[src/rtl/iig_row_integrator.sv]
// Row-at-a-time integral image of an 8-bit pixel stream. The previous row's
// integral values live in an external ping-pong line buffer (read one half, write the other).
module iig_row_integrator #(
  parameter int WIDTH  = 80,
  parameter int HEIGHT = 100,
  parameter int SUMW   = 21
) (
  input  logic            iClk,
  input  logic            iReset_n,
  input  logic            iStart,
  input  logic            iValid,
  input  logic [7:0]      iPixel,
  output logic            oReady,
  output logic            oValid,
  output logic [SUMW-1:0] oData,
  output logic            oFrameDone,
  output logic            oPPSelect,
  output logic            oPPRdreq,
  output logic            oPPWrreq,
  output logic [SUMW-1:0] oPPData,
  input  logic [SUMW-1:0] iPPData,
  input  logic            iPPEmpty,
  output logic            oError
);

  // state   | meaning
  // S_IDLE  | waiting for iStart; counters cleared on start
  // S_ROW   | accepting pixels of the current row
  // S_DRAIN | pipeline flush until the row's final write is issued
  // S_SWAP  | toggle ping-pong select, advance row or finish frame

  localparam int CW  = $clog2(WIDTH + 1);
  localparam int RW  = $clog2(HEIGHT + 1);
  localparam int RSW = 15;
  localparam logic [CW-1:0] LAST_COL  = CW'(WIDTH - 1);
  localparam logic [RW-1:0] LAST_ROW  = RW'(HEIGHT - 1);
  localparam logic [1:0]    DRAIN_CYC = 2'd2;

  typedef enum logic [1:0] {S_IDLE, S_ROW, S_DRAIN, S_SWAP} state_t;

  state_t          state_q, state_d;
  logic [CW-1:0]   col_q, col_d;
  logic [RW-1:0]   row_q, row_d;
  logic [RSW-1:0]  rowsum_q, rowsum_d;
  logic [1:0]      drain_q, drain_d;
  logic            sel_q, sel_d;
  logic            err_q, err_d;
  logic            v1_q, v1_d;
  logic            rd1_q, rd1_d;
  logic            val_q, val_d;
  logic [SUMW-1:0] data_q, data_d;
  logic            wr_q, wr_d;
  logic            done_pend_q, done_pend_d;
  logic            done_q, done_d;
  logic            accept;
  logic            rdreq;
  logic            last_row;

  always_ff @(posedge iClk) begin
    if (!iReset_n) begin
      state_q     <= S_IDLE;
      col_q       <= '0;
      row_q       <= '0;
      rowsum_q    <= '0;
      drain_q     <= '0;
      sel_q       <= 1'b0;
      err_q       <= 1'b0;
      v1_q        <= 1'b0;
      rd1_q       <= 1'b0;
      val_q       <= 1'b0;
      data_q      <= '0;
      wr_q        <= 1'b0;
      done_pend_q <= 1'b0;
      done_q      <= 1'b0;
    end else begin
      state_q     <= state_d;
      col_q       <= col_d;
      row_q       <= row_d;
      rowsum_q    <= rowsum_d;
      drain_q     <= drain_d;
      sel_q       <= sel_d;
      err_q       <= err_d;
      v1_q        <= v1_d;
      rd1_q       <= rd1_d;
      val_q       <= val_d;
      data_q      <= data_d;
      wr_q        <= wr_d;
      done_pend_q <= done_pend_d;
      done_q      <= done_d;
    end
  end

  always_comb begin
    state_d     = state_q;
    col_d       = col_q;
    row_d       = row_q;
    rowsum_d    = rowsum_q;
    drain_d     = drain_q;
    sel_d       = sel_q;
    done_pend_d = 1'b0;

    last_row = (row_q == LAST_ROW);
    accept   = iValid && (state_q == S_ROW);
    rdreq    = accept && (row_q != '0);

    // Stage 1 holds the updated rowsum; iPPData arrives alongside it.
    v1_d   = accept;
    rd1_d  = rdreq;
    val_d  = v1_q;
    data_d = data_q;
    if (v1_q) begin
      data_d = SUMW'(rowsum_q) + (rd1_q ? iPPData : '0);
    end
    wr_d   = v1_q && !last_row;
    err_d  = err_q || (rdreq && iPPEmpty);
    done_d = done_pend_q;

    case (state_q)
      S_IDLE: begin
        if (iStart) begin
          state_d  = S_ROW;
          col_d    = '0;
          row_d    = '0;
          rowsum_d = '0;
          err_d    = 1'b0;
        end
      end
      S_ROW: begin
        if (accept) begin
          rowsum_d = rowsum_q + RSW'(iPixel);
          col_d    = col_q + CW'(1);
          if (col_q == LAST_COL) begin
            state_d = S_DRAIN;
            drain_d = DRAIN_CYC - 2'd1;
          end
        end
      end
      S_DRAIN: begin
        if (drain_q == '0) begin
          state_d = S_SWAP;
        end else begin
          drain_d = drain_q - 2'd1;
        end
      end
      S_SWAP: begin
        sel_d    = !sel_q;
        rowsum_d = '0;
        col_d    = '0;
        if (last_row) begin
          done_pend_d = 1'b1;
          row_d       = '0;
          state_d     = S_IDLE;
        end else begin
          row_d   = row_q + RW'(1);
          state_d = S_ROW;
        end
      end
      default: state_d = S_IDLE;
    endcase
  end

  assign oReady     = (state_q == S_ROW);
  assign oValid     = val_q;
  assign oData      = data_q;
  assign oFrameDone = done_q;
  assign oPPSelect  = sel_q;
  assign oPPRdreq   = rdreq;
  assign oPPWrreq   = wr_q;
  assign oPPData    = data_q;
  assign oError     = err_q;

endmodule

[config.mk]
export PLATFORM = asap7
export DESIGN_NAME = iig_row_integrator
export DESIGN_NICKNAME = d
export VERILOG_FILES = /design/src/rtl/iig_row_integrator.sv
export SDC_FILE = /design/constraint.sdc
export NUM_CORES = 1
export LEC_CHECK = 0
export ABC_AREA = 1
export BUFFER_PORTS_ARGS = -buffer_cell BUFx2_ASAP7_75t_R
export CAP_MARGIN = 25
export CORE_AREA = 1 1 10 13.8
export CORNER = BC
export DETAILED_ROUTE_END_ITERATION = 7
export DIE_AREA = 0 0 11 14.8
export PLACE_DENSITY = 0.81
export SYNTH_ARGS = -nofsm -noshare
export SYNTH_HDL_FRONTEND = slang
export SYNTH_SLANG_ARGS = --single-unit
[constraint.sdc]
# times in ps, capacitances in fF
create_clock -name iClk -period 277 [get_ports iClk]
set_clock_uncertainty 10 [all_clocks]
set_input_delay 55.4 -clock iClk [delete_from_list [all_inputs] [get_ports iClk]]
set_output_delay 55.4 -clock iClk [all_outputs]
set_load 1 [all_outputs]
# == Word-level counts from Yosys, hierarchy flattened ==
# Cells that the tools add are included.
# W data, S select, Z words.
# word_totals
word_cells,69
out_inout_bits,49
reg_bits,62
# op_classes
eq_ne,10
n_reduce_logical,18
add_sub_neg,5
muxes,22
# ops
op,n
$pmux W15 S3,1
$mux W15,2
$add A15 B21 Y21,1
$mux W21,1
$mux W7,3
$pmux W7 S3,1
$add A15 B8 Y15,1
$add A7 B1 Y7 const B,2
$eq A7 B7 Y1 const B,2
$mux W2,7
$pmux W7 S2,1
$pmux W2 S4,1
$reduce_and A4 Y1,2
$reduce_bool A7 Y1,1
$ne A2 B2 Y1 const B,3
$eq A2 B2 Y1 const B,2
$logic_and A1 B1 Y1,4
$logic_not A2 Y1,2
$mux W1,4
$ne A2 B1 Y1 const B,2
$pmux W2 S2,1
$reduce_and A2 Y1,2
$reduce_bool A2 Y1,2
$reduce_and A3 Y1,1
5 further kinds,6

# == Longest topological paths before layout ==
# Gate-level depths: netlist of the first run.
# depth
depth_word,7
depth_mapped,14
ltp_nobuf,14

# == Worst setup path before layout of the first run ==
# No wires, ideal clock.
# synth_path
path_type,reg-to-reg
from,register rd1_q
to,"register data_q[10], in the netlist oData[10]"
required_ps,251.9
slack_ps,16.4
arrival_ps,235.5
path_buffers,1
path_stages_with_launch,12
setup_time_ps,15.1
cell_sequence,DFFHQNx1 INVx4 BUFx6f AND3x1 INVx1 FAx1 NAND3x1 NOR2x1 OAI21x1 OAI21x1 XOR2x2 OA21x2
# synth_between
elab_chain_len,2
# synth_lines
item,line_no,source
"start, declared",49,"logic rd1_q, rd1_d;"
"start signal, assigned",84,rd1_q <= rd1_d;
$mux W21,112,data_d = SUMW'(rowsum_q) + (rd1_q ? iPPData : '0);
$add A15 B21 Y21,112,
"end signal, assigned",86,data_q <= data_d;
"end, declared",51,"logic [SUMW-1:0] data_q, data_d;"
# No other way between the ends.
# A chain may end at the register's enable or synchronous reset.

# == Final worst setup path of the first run ==
# layout_path
from,register state_q[0]
to,output oPPRdreq
# layout_between
elab_chain_len,3
# layout_lines
item,line_no,source
"start, declared",41,"state_t state_q, state_d;"
"start signal, assigned",76,state_q <= state_d;
$eq A2 B1 Y1,103,accept = iValid && (state_q == S_ROW);
$logic_and A1 B1 Y1,103,
$logic_and A1 B1 Y1,104,rdreq = accept && (row_q != '0);
"end, declared",18,"output logic oPPRdreq,"
# No other way between the ends.

==> results of run 1 <==
-- kinds of logic after synthesis --
| logic type | after synthesis | share of synthesized area |
|---|---|---|
| xor gates and xnor gates | 17 | 0.0424 |
| adders and majority gates | 4 | 0.0116 |
| and+or+nand+nor | 178 | 0.276 |
| DFF | 62 | 0.281 |
| AOI/OAI and AO/OA | 156 | 0.261 |
| buffers and inverters | 156 | 0.127 |
-- cell usage in the layout (no fill, tap or decap) --
cell / count
INVx1: 119
BUFx2: 85
DFFHQNx1: 62
NAND2x1: 53
AO21x1: 48
AOI21x1: 46
NOR2x1: 43
OAI21x1: 23
AND2x2: 22
AND3x1: 19
OA21x2: 18
XOR2x2: 13
NOR3x1: 12
OA211x2: 10
NAND2x2: 9
BUFx4: 9
BUFx3: 9
NOR2x2: 8
AO32x1: 5
INVx3: 4
OR2x2: 4
XNOR2x2: 4
INVx2: 3
OAI22x1: 3
NAND3x1: 3
FAx1: 3
AND5x1: 2
INVx4: 1
OR5x1: 1
MAJx2: 1
AND4x1: 1
AO22x1: 1
OR3x1: 1
AOI221x1: 1
AOI211x1: 1
BUFx12: 1
BUFx6f: 1
-- sequential cells by signal, summed over array words and instances, names as in the netlist, 2 cells and up --
| signal | cells |
|---|---|
| col_q | 7 |
| drain_q | 2 |
| oData | 21 |
| row_q | 7 |
| rowsum_q | 15 |
| state_q | 2 |
-- through the flow --
stage | utilization | total power, µW
3_5_place_dp | 0.627 | 481
3_3_place_gp | 0.627 | 479
4_1_cts | 0.640 | 717
6_report | 0.641 | 716
2_1_floorplan | - | 449
5_1_grt | 0.641 | 734
-- area by class of cell --
| type | instances | area, µm² | share of cell area |
|---|---|---|---|
| clock inverter | 3 | 0.219 | 0.00300 |
| timing repair buffer | 92 | 6.91 | 0.0948 |
| multi-input combinational | 355 | 38.0 | 0.522 |
| sequential | 62 | 18.1 | 0.248 |
| clock buffer | 13 | 1.37 | 0.0188 |
| inverter | 124 | 5.54 | 0.0760 |
| tap | 94 | 2.74 | 0.0376 |
-- metal layers --
layer	GRT usage	wire, µm
M3	0.219	666
M7	0	0
M4	0.0342	94
M6	0	0
M2	0.175	399
M5	0.0299	42
-- worst paths after layout --
| path | slack, ps | depth (start not counted) | end | startpoint |
|---|---|---|---|---|
| setup / recovery | 14 | 5 | oPPRdreq | state_q[0]$_SDFFE_PN0P_ |
| hold / removal | 16 | 2 | v1_q$_SDFF_PN0_ | iValid |
| setup reg to reg | 18 | 13 | rowsum_q[13]$_SDFFE_PN0P_ | rowsum_q[0]$_SDFFE_PN0P_ |
| hold reg to reg | 23 | 1 | oFrameDone$_SDFF_PN0_ | done_d$_SDFF_PN0_ |
-- power groups by stage --
stage               Sequential [µW]  Combinational, µW  Clock [µW]
global placement                365                114           0
floorplan                       365               83.7           0
global route                    353                121         260
CTS                             353                116         248
detailed placement              365                115           0
finish                          353                116         247
-- timing repair --
item	4_1_cts	5_1_grt
endpoints found under the setup margin	0	1
endpoints found under the hold margin	0	0
gates resized for setup	0	1
-- critical path: cells and delay by family, from the launching register on --
family        cells  cell delay [ps]
flops             1               56
buf+inv           3               55
simple gates      2               40
==> impl_metrics.py, run 1 <==
metrics = {
    "clock_network": {
        "path_clk_slew_ps": 16,
        "cts_setup_buffers": 0,
        "htree_levels": 3,
        "clockRootBuffer": "BUFx4",
        "cts_tree": "done",
        "cts_buffer_depth": 2,
        "clock-sinks": 62,
        "worstSkewPairLatency_ps": 48,
        "cts_made_buffers": 9,
        "ctsHoldBuffers": 0,
    },
    "critical_path": {
        "cpPeakStageDelay_ps": 56,
        "crit_fanout": 6,
        "path_class": "register to output port",
        "arrival_ps": 198,
        "cp-start-kind": "register",
        "cp_cell_sequence": "INVx2 -> AND3x1 -> INVx1 -> NOR2x1 -> BUFx2",
        "end_kind": "output port",
        "slowest_stage": "DFFHQNx1",
        "required_ps": 212,
    },
    "floorplan": {
        "core_um2": 114,
        "die-area_um2": 163,
        "initial_core_util": 0.565,
        "dieWidth_um": 11,
        "rows": 47,
        "die_y_um": 14.8,
        "io_pins": 83,
    },
    "global_route": {
        "grt_pass1_vias": 4631,
        "grt_pass1_wl_um": 2000,
        "grt.overflow.total": 0,
        "grtUsageTotal": 0.0954,
        "grt_max_degree": 29,
    },
    "logic_synthesis": {
        "synthTopCellsByCount": "INVx1, DFFHQNx1, NAND2x1, AO21x1, AOI21x1",
        "synthTopCellsByArea": "DFFHQNx1, AOI21x1, INVx1",
        "synth_seq_area_share": 0.281,
        "synthFlopType": "DFFHQNx1",
        "netlist.area_leader.share": 0.281,
        "ys_warn_count": 1,
        "syn_area_um2": 64.3,
        "synth_area_leader_cell": "DFFHQNx1",
        "synthesis.instances": 573,
        "synthArstFlopShare": 0,
        "synth_fp_nets": 610,
        "avgSynthCellArea_um2": 0.112,
        "ys_types": 35,
        "ys_seq_elements": 62,
        "synth_most_common_cell": "INVx1",
    },
    "routing": {
        "antenna_left": 0,
        "via_per_inst": 6.27,
        "first_iter_violations": 113,
        "drtPass1Iterations": 3,
        "drc": 0,
        "wl_um": 1200,
        "wire_per_inst_um": 1.62,
        "routed-via-count": 4660,
    },
    "pwr": {
        "intPower_uw": 518,
        "p_seq_frac": 0.494,
        "leakage_uw": 0.0473,
        "clkPwrFrac": 0.345,
        "p_sw_frac": 0.276,
        "p_switching_uw": 198,
        "ir_drop_uv": 3010,
        "power_frac_comb": 0.162,
        "power.density_nw_per_um2": 9820,
    },
    "placed_design": {
        "placed_cells": 727,
        "globalplace.congestion": 0.567,
        "io_buffers": 82,
        "hpwl_um": 1010,
        "placed_cell_area_um2": 71.3,
        "place_ws_ps": 1.06,
    },
    "sta": {
        "setup_violations": 0,
        "fin_tns_setup_ps": 0,
        "worst_slack_ps": 13.6,
        "worst_slew_pin_slew_ps": 106,
        "slew_violations": 0,
        "min_period_over_period": 0.951,
        "rsz0062_at_grt": "false",
        "hold_violations": 0,
        "min_period_ps": 263,
        "slew_headroom": 0.669,
        "fmax_mhz": 3800,
        "whs_ps": 15.7,
    },
    "cells_and_area": {
        "final_cell_area_um2": 72.9,
        "layout.nets": 681,
        "area_growth_pct": 13.4,
        "final_layout_size_suffix_gt1_frac": 0.311,
        "antenna_cells": 0,
        "final_cells": 743,
        "n_fill_cell": 645,
    },
    "status": {
        "run_status": "finished, final reports clean",
    },
    "job": {
        "drv_cap": 0,
    },
    "worst_hold_path": {
        "hold_class": "input pin to register",
    },
}
Note: power is estimated with default switching activity, not from simulation.
==> run 2: changes to the inputs <==
--- a/config.mk
+++ b/config.mk
@@ -8,10 +8,12 @@
 export ABC_AREA = 1
 export BUFFER_PORTS_ARGS = -buffer_cell BUFx2_ASAP7_75t_R
 export CAP_MARGIN = 25
-export CORE_AREA = 1 1 10 13.8
+export CELL_PAD_IN_SITES_DETAIL_PLACEMENT = 1
+export CELL_PAD_IN_SITES_GLOBAL_PLACEMENT = 2
+export CORE_AREA = 1 1 12.4 17.2
 export CORNER = BC
 export DETAILED_ROUTE_END_ITERATION = 7
-export DIE_AREA = 0 0 11 14.8
+export DIE_AREA = 0 0 13.4 18.2
 export PLACE_DENSITY = 0.81
 export SYNTH_ARGS = -nofsm -noshare
 export SYNTH_HDL_FRONTEND = slang
==> run 2 against run 1 <==
First-iteration DRC count decreased by 42%. Power increased by 5.6%. Worst hold slack improved by 0.63 ps. Clock power increased by 16%. Non-clock buffer count increased by 1. Sequential power about the same. Die area increased by 50%. Global-route usage decreased by 2.3 points. Count of clock-buffer cells in the layout decreased by 1. Register-to-register slack about the same. Sequential share of layout area decreased by 0.37 points. Critical path depth unchanged. Largest cell class unchanged.
==> impl_metrics.py, run 2 (synthesis gave the netlist of run 1 again) <==
metrics = {
    "worst_hold_path": {
        "hold_class": "input pin to register",
        "min_path_cells": 2,
    },
    "critical_path": {
        "crit_fanout": 6,
        "cp-start-kind": "register",
        "arrival_ps": 200,
        "required_ps": 212,
        "worst-r2r-cell-count": 13,
        "end_kind": "output port",
        "path_class": "register to output port",
    },
    "clock_network": {
        "postCtsResizedCells": 0,
        "cts_made_buffers": 9,
        "clockRootBuffer": "BUFx4",
        "cts_setup_buffers": 0,
        "ctsHoldBuffers": 0,
        "clock-sinks": 62,
        "htree_levels": 3,
        "cts_buffer_depth": 2,
        "cts_tree": "done",
        "worstSkewPairLatency_ps": 48,
        "path_clk_slew_ps": 17,
    },
    "pwr": {
        "leakage_uw": 0.0478,
        "ir_drop_uv": 2990,
        "power.density_nw_per_um2": 10200,
    },
    "sta": {
        "fmax_mhz": 3760,
        "setup_violations": 0,
        "hold_violations": 0,
        "slew_headroom": 0.677,
        "rsz0062_at_grt": "false",
        "worst_slew_pin_slew_ps": 103,
        "min_period_over_period": 0.959,
        "min_period_ps": 266,
        "slew_violations": 0,
    },
    "cells_and_area": {
        "final_layout_size_suffix_gt1_frac": 0.311,
        "largest_register_ffs": 21,
        "layout_common_cells": "INVx1, BUFx2, DFFHQNx1",
        "final_cells": 768,
        "layout.nets": 682,
        "area_growth_pct": 15.1,
        "antenna_cells": 0,
        "n_fill_cell": 1248,
        "final_common_cell": "INVx1",
        "final_cell_area_um2": 74.0,
    },
    "routing": {
        "via_per_inst": 6.05,
        "drtPass1Iterations": 3,
        "first_iter_violations": 65,
        "wl_um": 1380,
        "drc": 0,
        "antenna_left": 0,
        "routed-via-count": 4646,
        "wire_per_inst_um": 1.80,
    },
    "floorplan": {
        "core_um2": 181,
        "die-area_um2": 244,
        "dieWidth_um": 13.4,
        "io_pins": 83,
        "die_y_um": 18.2,
        "rows": 59,
        "initial_core_util": 0.356,
    },
    "global_route": {
        "grt_pass1_vias": 4847,
        "grt.overflow.total": 0,
        "grtUsageTotal": 0.0723,
        "grt_pass1_wl_um": 2230,
        "grt_max_degree": 29,
    },
    "placed_design": {
        "globalplace.congestion": 0.524,
        "io_buffers": 82,
        "placed_cells": 752,
        "placed_cell_area_um2": 72.1,
        "hpwl_um": 1170,
    },
    "job": {
        "drv_cap": 0,
    },
    "status": {
        "run_status": "finished, final reports clean",
    },
}
run 2: cell types whose count changed in the layout (fill, tap and decap cells not counted), sizes merged:
cell and delta:
INV +1
run 2: stage by stage:
step                setup slack [ps]  utilization  hold WS [ps]  power (µW)  TNS, ps
floorplan                       16.4            -          22.8         449        0
global placement                2.70        0.399          23.3         482        0
detailed placement             -1.67        0.399          23.8         484    -1.67
CTS                             9.44        0.410          13.8         762        0
global route                    1.89        0.410          13.6         777        0
finish                          11.3        0.410          16.3         756        0
run 2: cell type report:
type	count	area (µm²)	share of cell area
clock inverter	4	0.321	0.00434
inverter	124	5.53	0.0747
sequential	62	18.1	0.244
timing repair buffer	93	7.06	0.0954
tap	118	3.44	0.0465
multi-input combinational	355	38.0	0.514
clock buffer	12	1.55	0.0209
run 2: power breakdown:
| part | total (µW) | switching [µW] | internal [µW] |
|---|---|---|---|
| Sequential | 353 | 5.24 | 347 |
| Combinational | 117 | 67.2 | 50.2 |
| Clock | 286 | 139 | 147 |
run 2: critical path, cell delays in order, from the launching register on:
cell and delay [ps]:
DFFHQNx1 54, INVx1 31, AND3x1 26, INVx1 10, NOR2x1 14, BUFx2 16
run 2: path summary, 6_finish.rpt:
kind                             from                        end  slack (ps)
max           state_q[0]$_SDFFE_PN0P_                   oPPRdreq          11
min                            iValid            v1_q$_SDFF_PN0_          16
max reg2reg  rowsum_q[0]$_SDFFE_PN0P_  rowsum_q[13]$_SDFFE_PN0P_          19
min reg2reg         done_d$_SDFF_PN0_      oFrameDone$_SDFF_PN0_          23
run 2: per-layer routing:
| metal | wire (µm) | GRT usage | vias to the layer above |
|---|---|---|---|
| M2 | 481 | 0.130 | 2497 |
| M4 | 76 | 0.0200 | 52 |
| M6 | 0 | 0 | 0 |
| M3 | 774 | 0.172 | 162 |
| M1 | - | - | 1935 |
| M5 | 50 | 0.0250 | 0 |
| M7 | 0 | 0 | - |
